--- src/rtl/lcd_text_writer.sv ---
// ASCII stream to LCD controller transfers: char FIFO, cursor tracking, paced strobes.
// Define LCD_WRAP_CLEAR_EN to clear the screen when the cursor wraps from row 1 to row 0.
module lcd_text_writer #(
  parameter int COLS        = 16,
  parameter int FIFO_DEPTH  = 8,
  parameter int HOLD_CYCLES = 160,
  parameter int CLEAR_HOLD  = 660
) (
  input  logic       clk,
  input  logic       rst,
  input  logic       char_valid,
  input  logic [7:0] char_data,
  output logic       char_ready,
  input  logic       clear_req,
  input  logic       lcd_busy,
  output logic       lcd_enable,
  output logic [9:0] lcd_bus,
  output logic       cursor_row,
  output logic [5:0] cursor_col,
  output logic [3:0] fifo_level
);

  localparam int AW = $clog2(FIFO_DEPTH);
  localparam int CW = $clog2(CLEAR_HOLD + 1);
  localparam logic [AW:0] FULL = (AW + 1)'(FIFO_DEPTH);
  localparam logic [5:0] LAST = 6'(COLS - 1);
  localparam logic [9:0] CLR_CMD = 10'h001;

`ifdef LCD_WRAP_CLEAR_EN
  localparam bit WRAP_CLEAR = 1'b1;
`else
  localparam bit WRAP_CLEAR = 1'b0;
`endif

  typedef enum logic [1:0] {
    IDLE,
    SEND,
    HOLD
  } state_t;

  state_t state, state_n;

  logic [7:0]    mem [FIFO_DEPTH];
  logic [AW:0]   wr_ptr, rd_ptr, count;
  logic          fifo_full, fifo_empty;
  logic          push, pop;
  logic [7:0]    head;

  logic          clear_pend, addr_pend;
  logic          row;
  logic [5:0]    col;
  logic [9:0]    bus_q;
  logic [CW-1:0] hold_cnt;

  logic take_clear, take_addr, take_char, take_nl;
  logic wrap, wrap_clr;

  assign count      = wr_ptr - rd_ptr;
  assign fifo_full  = (count == FULL);
  assign fifo_empty = (wr_ptr == rd_ptr);
  assign push       = char_valid && !fifo_full;
  assign pop        = take_char || take_nl;
  assign head       = mem[rd_ptr[AW-1:0]];

  // A wrap moves the cursor to the start of the other row.
  assign wrap     = (take_char && col == LAST) || take_nl;
  assign wrap_clr = wrap && WRAP_CLEAR && row;

  always_ff @(posedge clk) begin
    if (push) mem[wr_ptr[AW-1:0]] <= char_data;
  end

  always_ff @(posedge clk) begin
    if (rst) state <= IDLE;
    else     state <= state_n;
  end

  always_comb begin
    state_n    = state;
    take_clear = 1'b0;
    take_addr  = 1'b0;
    take_char  = 1'b0;
    take_nl    = 1'b0;
    unique case (state)
      IDLE: begin
        if (!lcd_busy) begin
          if (clear_pend)       take_clear = 1'b1;
          else if (addr_pend)   take_addr  = 1'b1;
          else if (!fifo_empty) begin
            if (head == 8'h0A)  take_nl    = 1'b1;
            else                take_char  = 1'b1;
          end
        end
        if (take_clear || take_addr || take_char) state_n = SEND;
      end
      SEND:    state_n = HOLD;
      HOLD:    if (hold_cnt == '0) state_n = IDLE;
      default: state_n = IDLE;
    endcase
  end

  always_ff @(posedge clk) begin
    if (rst) begin
      wr_ptr     <= '0;
      rd_ptr     <= '0;
      clear_pend <= 1'b0;
      addr_pend  <= 1'b1;
      row        <= 1'b0;
      col        <= '0;
      bus_q      <= '0;
      hold_cnt   <= '0;
    end else begin
      if (push) wr_ptr <= wr_ptr + (AW + 1)'(1);
      if (pop)  rd_ptr <= rd_ptr + (AW + 1)'(1);

      if (take_clear) begin
        clear_pend <= 1'b0;
        addr_pend  <= 1'b1;
        row        <= 1'b0;
        col        <= '0;
        bus_q      <= CLR_CMD;
      end
      if (take_addr) begin
        addr_pend <= 1'b0;
        bus_q     <= {3'b001, row, col};
      end
      if (take_char) begin
        bus_q <= {2'b10, head};
        col   <= col + 6'd1;
      end
      if (wrap) begin
        col <= '0;
        row <= ~row;
        if (!wrap_clr) addr_pend <= 1'b1;
      end
      if (clear_req || wrap_clr) clear_pend <= 1'b1;

      if (state == SEND)
        hold_cnt <= (bus_q == CLR_CMD) ? CW'(CLEAR_HOLD - 1)
                                       : CW'(HOLD_CYCLES - 1);
      else if (state == HOLD && hold_cnt != '0)
        hold_cnt <= hold_cnt - CW'(1);
    end
  end

  always_comb begin
    lcd_enable = (state == SEND);
  end

  assign char_ready = !fifo_full;
  assign lcd_bus    = bus_q;
  assign cursor_row = row;
  assign cursor_col = col;
  assign fifo_level = 4'(count);

endmodule

--- config.mk ---
export PLATFORM = asap7
export DESIGN_NAME = lcd_text_writer
export DESIGN_NICKNAME = d
export VERILOG_FILES = /design/src/rtl/lcd_text_writer.sv
export SDC_FILE = /design/constraint.sdc
export NUM_CORES = 1
export LEC_CHECK = 0
export ABC_AREA = 1
export BUFFER_PORTS_ARGS = -buffer_cell BUFx2_ASAP7_75t_R
export CORE_MARGIN = 0.5
export CORE_UTILIZATION = 30
export CORNER = BC
export CTS_CLUSTER_DIAMETER = 8
export CTS_CLUSTER_SIZE = 8
export DETAILED_ROUTE_END_ITERATION = 6
export GPL_TIMING_DRIVEN = 0
export PLACE_DENSITY_LB_ADDON = 0.15
export SETUP_SLACK_MARGIN = 2.0
export SLEW_MARGIN = 30
export SYNTH_ARGS = -nofsm -noshare
export SYNTH_HDL_FRONTEND = slang
export SYNTH_SLANG_ARGS = --single-unit
export TNS_END_PERCENT = 5
--- constraint.sdc ---
# times in ps, capacitances in fF
create_clock -name clk -period 280 [get_ports clk]
set_clock_uncertainty 15 [all_clocks]
set_input_delay 28 -clock clk [delete_from_list [all_inputs] [get_ports clk]]
set_output_delay 28 -clock clk [all_outputs]
set_load 0.5 [all_outputs]
--- asap7_excerpts/config.mk ---
# Excerpt of asap7/config.mk
# The design's config.mk overrides what is set with ?=.
export DONT_USE_CELLS          = *x1p*_ASAP7* *xp*_ASAP7*
export DONT_USE_CELLS          += SDF* ICG*
export IO_PLACER_H             ?= M4
export IO_PLACER_V             ?= M5
export MIN_ROUTING_LAYER       ?= M2
export MIN_CLK_ROUTING_LAYER   ?= M4
export MAX_ROUTING_LAYER       ?= M7
--- asap7_excerpts/tech.lef ---
# Excerpt of asap7/lef/asap7_tech_1x_201209.lef
LAYER M1
  TYPE ROUTING ;
  DIRECTION VERTICAL ;
  PITCH 0.036 ;
  WIDTH 0.018 ;
END M1
LAYER M2
  TYPE ROUTING ;
  DIRECTION HORIZONTAL ;
  WIDTH 0.018 ;
  PITCH 0.045 0.036 ;
END M2
LAYER M3
  TYPE ROUTING ;
  DIRECTION VERTICAL ;
  PITCH 0.036 ;
  WIDTH 0.018 ;
END M3
LAYER M4
  TYPE ROUTING ;
  DIRECTION HORIZONTAL ;
  PITCH 0.048 ;
  WIDTH 0.024 ;
END M4
LAYER M5
  TYPE ROUTING ;
  DIRECTION VERTICAL ;
  PITCH 0.048 ;
  WIDTH 0.024 ;
END M5
LAYER M6
  TYPE ROUTING ;
  DIRECTION HORIZONTAL ;
  PITCH 0.064 ;
  WIDTH 0.032 ;
END M6
LAYER M7
  TYPE ROUTING ;
  DIRECTION VERTICAL ;
  PITCH 0.064 ;
  WIDTH 0.032 ;
  TYPE ROUTING ;
  DIRECTION VERTICAL ;
END M7
# Excerpt of asap7/lef/asap7sc7p5t_28_R_1x_220121a.lef
SITE asap7sc7p5t
  CLASS CORE ;
  SIZE 0.054 BY 0.270 ;
END asap7sc7p5t
--- asap7_excerpts/setRC.tcl ---
# Excerpt of asap7/setRC.tcl
# Resistance in kohm and capacitance in fF, per um of wire. Final timing uses extracted values instead.
set_layer_rc -layer M2 -resistance 4.62311E-02 -capacitance 1.84542E-01
set_layer_rc -layer M3 -resistance 3.63251E-02 -capacitance 1.53955E-01
set_layer_rc -layer M4 -resistance 2.03083E-02 -capacitance 1.89434E-01
set_layer_rc -layer M5 -resistance 1.93005E-02 -capacitance 1.71593E-01
set_layer_rc -layer M6 -resistance 1.18619E-02 -capacitance 1.76146E-01
set_layer_rc -layer M7 -resistance 1.25311E-02 -capacitance 1.47030E-01
set_wire_rc -signal -resistance 3.23151E-02 -capacitance 1.73323E-01
set_wire_rc -clock -resistance 5.13971E-02 -capacitance 1.44549E-01
--- asap7_excerpts/cells.lib ---
/* Parts of the Liberty data used for synthesis and timing (excerpt, values as in the source).
   Cells: for some kinds of gate, the type with the most instances after synthesis. It also covers
   part of the worst setup path after synthesis. Some of that path's arcs have their delay table,
   with only the index points near the path's slews and loads. All files have the units and
   conditions of the first. Everything else is left out. */
/* asap7/lib/NLDM/asap7sc7p5t_AO_RVT_FF_nldm_211120.lib.gz */
library (asap7sc7p5t_AO_RVT_FF_nldm_211120) {
  delay_model : table_lookup;
  capacitive_load_unit (1,ff);
  leakage_power_unit : "1pW";
  time_unit : "1ps";
  voltage_unit : "1V";
  nom_temperature : 0;
  nom_voltage : 0.77;
  operating_conditions (PVT_0P77V_0C) {
    process : 1;
    temperature : 0;
    voltage : 0.77;
  }
  lu_table_template (delay_template_7x7_x1) {
    variable_1 : input_net_transition;
    variable_2 : total_output_net_capacitance;
  }
  cell (AOI21x1_ASAP7_75t_R) {
    area : 0.11664;
    pin (Y) {
      direction : output;
      function : "(!A1 * !B) + (!A2 * !B)";
      timing () {
        related_pin : "A2";
        timing_sense : negative_unate;
        timing_type : combinational;
        cell_fall (delay_template_7x7_x1) {
          index_1 ("10, 20, 40");
          index_2 ("0.36, 0.72");
          values ( \
            "6.09042, 6.92913", \
            "7.27869, 8.257", \
            "8.80713, 10.0276" \
          );
        }
      }
    }
    pin (A1) {
      direction : input;
      capacitance : 1.23979;
    }
    pin (A2) {
      direction : input;
      capacitance : 1.08977;
    }
    pin (B) {
      direction : input;
      capacitance : 1.24162;
    }
  }
}
/* asap7/lib/NLDM/asap7sc7p5t_INVBUF_RVT_FF_nldm_220122.lib.gz */
library (asap7sc7p5t_INVBUF_RVT_FF_nldm_211120) {
  lu_table_template (delay_template_7x7_x1) {
    variable_1 : input_net_transition;
    variable_2 : total_output_net_capacitance;
  }
  cell (BUFx12f_ASAP7_75t_R) {
    area : 0.26244;
    pin (Y) {
      direction : output;
      function : "A";
      timing () {
        related_pin : "A";
        timing_sense : positive_unate;
        timing_type : combinational;
        cell_fall (delay_template_7x7_x1) {
          index_1 ("5, 10, 20");
          index_2 ("11.52, 23.04");
          values ( \
            "13.9989, 16.9135", \
            "15.603, 18.5397", \
            "18.6264, 21.5805" \
          );
        }
      }
    }
    pin (A) {
      direction : input;
      capacitance : 2.60175;
    }
  }
  cell (INVx1_ASAP7_75t_R) {
    area : 0.04374;
    leakage_power () {
      value : 32.6162;
    }
    pin (Y) {
      direction : output;
      function : "!A";
    }
    pin (A) {
      direction : input;
      capacitance : 0.683716;
    }
  }
}
/* asap7/lib/NLDM/asap7sc7p5t_SIMPLE_RVT_FF_nldm_211120.lib.gz */
library (asap7sc7p5t_SIMPLE_RVT_FF_nldm_250407) {
  lu_table_template (delay_template_7x7) {
    variable_1 : input_net_transition;
    variable_2 : total_output_net_capacitance;
  }
  cell (NAND2x1_ASAP7_75t_R) {
    area : 0.08748;
    cell_leakage_power : 73.0228;
    leakage_power () {
      value : 73.0228;
    }
    pin (Y) {
      direction : output;
      function : "(!A) + (!B)";
      timing () {
        related_pin : "A";
        timing_sense : negative_unate;
        timing_type : combinational;
        cell_fall (delay_template_7x7) {
          index_1 ("10, 20");
          index_2 ("0.72, 1.44, 2.88, 5.76");
          values ( \
            "6.52672, 8.19198, 11.166, 17.006", \
            "7.63134, 9.55224, 12.9468, 19.0134" \
          );
        }
      }
    }
    pin (A) {
      direction : input;
      capacitance : 1.07898;
    }
    pin (B) {
      direction : input;
      capacitance : 1.08055;
    }
  }
  cell (NOR2x2_ASAP7_75t_R) {
    area : 0.1458;
    pin (Y) {
      direction : output;
      function : "(!A * !B)";
      timing () {
        related_pin : "B";
        timing_sense : negative_unate;
        timing_type : combinational;
        cell_fall (delay_template_7x7) {
          index_1 ("20, 40, 80, 160");
          index_2 ("2.88, 5.76, 11.52");
          values ( \
            "11.553, 15.7468, 22.679", \
            "14.6501, 20.1329, 28.7236", \
            "18.793, 26.023, 37.358", \
            "24.3319, 33.7411, 48.7668" \
          );
        }
      }
    }
    pin (A) {
      direction : input;
      capacitance : 2.10831;
    }
    pin (B) {
      direction : input;
      capacitance : 2.22658;
    }
  }
}
/* asap7/lib/NLDM/asap7sc7p5t_SEQ_RVT_FF_nldm_220123.lib */
library (asap7sc7p5t_SEQ_RVT_FF_nldm_220123) {
  cell (DFFHQNx1_ASAP7_75t_R) {
    area : 0.2916;
    leakage_power () {
      value : 150.698;
    }
    pin (QN) {
      direction : output;
      function : "IQN";
    }
    pin (CLK) {
      direction : input;
      capacitance : 0.52201;
    }
    pin (D) {
      direction : input;
      capacitance : 0.62135;
    }
    ff (IQN,IQNN) {
      clocked_on : "CLK";
      next_state : "!D";
    }
  }
}
==> Use of the excerpt's cells after synthesis <==
{ "synth_cells_by_type": {"columns": ["cell_type", "n", "area_um2"], "rows": [
  ["NAND2x1", 183, 16.009],
  ["INVx1", 153, 6.692],
  ["DFFHQNx1", 105, 30.618],
  ["AOI21x1", 87, 10.148],
  ["BUFx12f", 10, 2.624],
  ["NOR2x2", 4, 0.583],
  ["other types (29)", 359, 38.375],
  ["total", 901, 105.049]
]} }

==> Slew, load and delay along the worst setup path after synthesis <==
No wires, ideal clock.
{ "synth_launch": {"kind": "register to register", "launch_clk_at_ps": 0.0} }
{ "synth_path_arcs": {"columns": ["cell_type", "arc", "edges", "input_slew_ps", "fanout", "load_fF", "arc_delay_ps", "t_out_ps"], "rows": [
  ["DFFHQNx1", "CLK->QN", "rise->rise", 0.0, 1, 2.60, 39.9, 39.9],
  ["BUFx12f", "A->Y", "rise->rise", 24.3, 8, 12.62, 18.7, 58.6],
  ["INVx6", "A->Y", "rise->fall", 11.4, 5, 7.42, 7.6, 66.2],
  ["BUFx12f", "A->Y", "fall->fall", 9.3, 10, 13.13, 15.8, 82.0],
  ["NAND2x1", "B->Y", "fall->rise", 10.2, 1, 1.08, 8.9, 90.9],
  ["NAND2x1", "A->Y", "rise->fall", 14.3, 2, 1.92, 9.8, 100.7],
  ["AOI21x1", "A1->Y", "fall->rise", 12.9, 1, 1.05, 9.5, 110.2],
  ["NOR2x1", "A->Y", "rise->fall", 13.8, 2, 2.32, 13.5, 123.7],
  ["NAND2x1", "B->Y", "fall->rise", 16.9, 1, 1.05, 10.6, 134.3],
  ["NOR2x1", "A->Y", "rise->fall", 12.4, 2, 2.48, 13.5, 147.8],
  ["AOI21x1", "A1->Y", "fall->rise", 17.4, 7, 10.35, 34.8, 182.6],
  ["NOR2x2", "B->Y", "rise->fall", 65.5, 7, 7.56, 27.1, 209.7],
  ["NAND2x1", "B->Y", "fall->rise", 33.0, 1, 1.09, 13.9, 223.6],
  ["AOI21x1", "A2->Y", "rise->fall", 15.6, 1, 0.62, 7.4, 231.0]
]} }
{ "synth_capture": {"arrival_ps": 231.0, "required_ps": 253.0, "path_slack_ps": 22.0} }

==> qor.yml <==
cts_root_buffer: "BUFx4"
cts-buffers-inserted: 9
synthCells: 901
crit_slowest_cell: "DFFHQNx1"
clock_sinks: 105
port_buffers: 33
crit_chain: "BUFx12 -> INVx8 -> BUFx12f -> NAND2x2 -> NAND2x2 -> INVx2 -> OAI21x1 -> NAND2x2 -> NAND2x2 -> NOR2x2 -> AOI21x1 -> BUFx6f -> NOR2x2 -> NAND2x1 -> AOI21x1"
p_total_mw: 1.662
dominantRegCellSynth: "DFFHQNx1"
start_util_pct: 30.27
place_congestion: 0.5656
track_usage_pct: 8.172
max_freq_mhz: 3727
grt-ovfl-total: 0
antennaDiodeCount: 0
synth-simple-area-share_pct: 33.27
powerDensity_nw_per_um2: 14320
fill_cells: 1759
worst_setup_path_end_kind: "flip-flop"
critical-path-top-delay-family: "simple AND/OR/NAND/NOR gates"
seq_area_frac_synth_pct: 29.15
drtPass1Iterations: 3
synth_comb_area_leader: "simple AND/OR/NAND/NOR gates"
num_io_pins: 36
worstSetupPathType: "flip-flop to flip-flop"
synth_warnings: 1
netlist_area_um2: 105.0
synthDistinctLibCells: 35
hpwl_um: 1964
holdCritPathClass: "input pin to flip-flop"
crit_required_ps: 306
fin_nets: 987
die-area_um2: 388.6
wirelength_um: 2527
netlist.area_leader.share_pct: 29.15
fp.dieH_um: 19.71
drc: 0
synthAdderAreaFrac_pct: 0.1943
crit_top_cell: "NAND2x2"
synth_common_cells: "NAND2x1 (183), INVx1 (153), DFFHQNx1 (105)"
clockBufferDepth: 2
rsz0062_at_grt: "true"
rows: 69
coreArea_um2: 347.1
clk_pin_slew_worst_paths_ps: 23
place_area_um2: 111.5
viasPerCell: 6.337
worst-path-buf-inv: 5
cp.arrival_ps: 294
synth_nets: 915
final_area_um2: 116.1
grt_pass1_vias: 6515
htree_levels: 3
die_w_um: 19.71
setup_viol: 0
synth_top_area_cell: "DFFHQNx1"
grt_pass1_wl_um: 3778
path_max_fanout: 10
cap_violations: 0
drive_above_1_share_pct: 18.63
status: "finished, final reports clean"
slew_headroom_pct: 67.65
synthArstFlopShare_pct: 0
syn_to_final_growth_pct: 10.48
first_iter_violations: 116
tightest_slew_ps: 103.5
synth_seq_cells: 105
final.min_clock_period_ps: 268.3
insertion_delay_ps: 53
synth_compound_area_share_pct: 23.15
avgSynthCellArea_um2: 0.1166
ir_drop_uv: 3867
slowest_delay_ps: 41
via_count: 7066
fin_util_pct: 33.44
grt_max_degree: 16
p_leak_nw: 76.98
cts_tree: "done"
wl_per_cell_um: 2.266
synth.most_common_cell: "NAND2x1"
ant_nets: 0
synth_area_leaders: "DFFHQNx1 (29%), NAND2x1 (15%), OAI21x1 (12%), AOI21x1 (9.7%), INVx1 (6.4%)"
synthXorXnorAreaFrac_pct: 1.221
fin_crit_sh_pct: 95.82
cp-start-kind: "flip-flop"
report.final.slew_viol_count: 0
finalHoldViolCount: 0
==> registers in the layout, summed over array words and instances, names as in the netlist, named ones only <==
register / flops
lcd_bus: 9
hold_cnt: 10
clear_pend: 1
addr_pend: 1
cursor_col: 6
wr_ptr: 4
cursor_row: 1
rd_ptr: 4
mem: 64
state: 2
==> cell type report <==
cell class / instances / area (µm²) / share of cell area (%)
Buffer: 47 / 6.517 / 5.616
Clock buffer: 15 / 2.129 / 1.834
Inverter: 161 / 7.275 / 6.269
Multi-Input combinational cell: 587 / 60.81 / 52.40
Sequential cell: 105 / 30.65 / 26.41
Tap cell: 138 / 4.024 / 3.467
Tie cell: 1 / 0.04374 / 0.03769
Timing Repair Buffer: 61 / 4.607 / 3.970
==> worst reg2reg max path: stages, from the launching register on <==
cell	delay (ps)
DFFHQNx1	41
BUFx12	21
INVx8	13
BUFx12f	17
NAND2x2	19
NAND2x2	10
INVx2	7
OAI21x1	10
NAND2x2	14
NAND2x2	8
NOR2x2	10
AOI21x1	10
BUFx6f	19
NOR2x2	21
NAND2x1	13
AOI21x1	10
==> cell families after synthesis <==
kind of cell	after synthesis
buf+inv	208
other cells	1
simple gates	368
fa+ha+maj	1
flops	105
xor+xnor	8
compound gates	210
==> path summary, 6_finish.rpt <==
path	cells past startpoint	from	endpoint	slack [ps]
min	4	char_valid	mem[5][4]$_DFFE_PP_	4
max reg2reg	15	flip-flop	cursor_col[4]$_SDFFE_PP0P_	12
min reg2reg	1	hold_cnt[3]$_SDFFE_PP0P_	hold_cnt[3]$_SDFFE_PP0P_	22
max	15	flip-flop	cursor_col[4]$_SDFFE_PP0P_	12
==> what timing repair did <==
action,in CTS,in global routing
resized for setup,0,8
setup endpoints to repair,14,26
setup buffers,3,4
hold buffers,21,0
pin swaps,1,12
endpoints found under the hold margin,47,0
==> report_power, final <==
group	switching (mW)	internal [mW]
registers	0.0648	0.692
logic	0.316	0.197
clock network	0.199	0.194
==> routing by layer <==
| metal | track usage (%) | wire [µm] | up-vias |
|---|---|---|---|
| M1 | - | - | 2937 |
| M2 | 19.40 | 1119 | 3899 |
| M3 | 16.87 | 1267 | 194 |
| M4 | 1.654 | 107 | 36 |
| M5 | 1.614 | 32 | 0 |
| M6 | 0 | 0 | 0 |
| M7 | 0 | 0 | - |
==> cells in the final DEF (no fill, tap or decap), types with 2 or more instances in the layout <==
cell and count:
DFFHQNx2 2, AO21x1 10, NOR3x1 2, OR3x1 48, AND3x1 9, BUFx2 72
XNOR2x2 4, INVx3 2, OR2x2 3, AND4x1 2, AND2x2 15, BUFx3 9
NOR2x2 4, OA21x2 6, DFFHQNx1 103, BUFx4 9, INVx1 153, NAND3x1 21
BUFx12f 10, NOR2x1 69, AOI21x1 87, NAND2x2 11, INVx2 5, BUFx24 2
XOR2x2 4, NAND2x1 182, BUFx6f 8, BUFx4f 11, OAI21x1 104
==> through the flow <==
stage               cells  hold WS, ps  setup WS, ps  setup TNS, ps
global route         1115       0.1354       -0.1372        -0.1372
detailed placement   1072        21.37        -16.80         -183.1
floorplan             901        17.16         21.95              0
CTS                  1111      0.04018         7.521              0
finish               1115        3.593         11.71              0
global placement     1072        21.06        -17.71         -200.3
(Power assumes the default switching activity.)
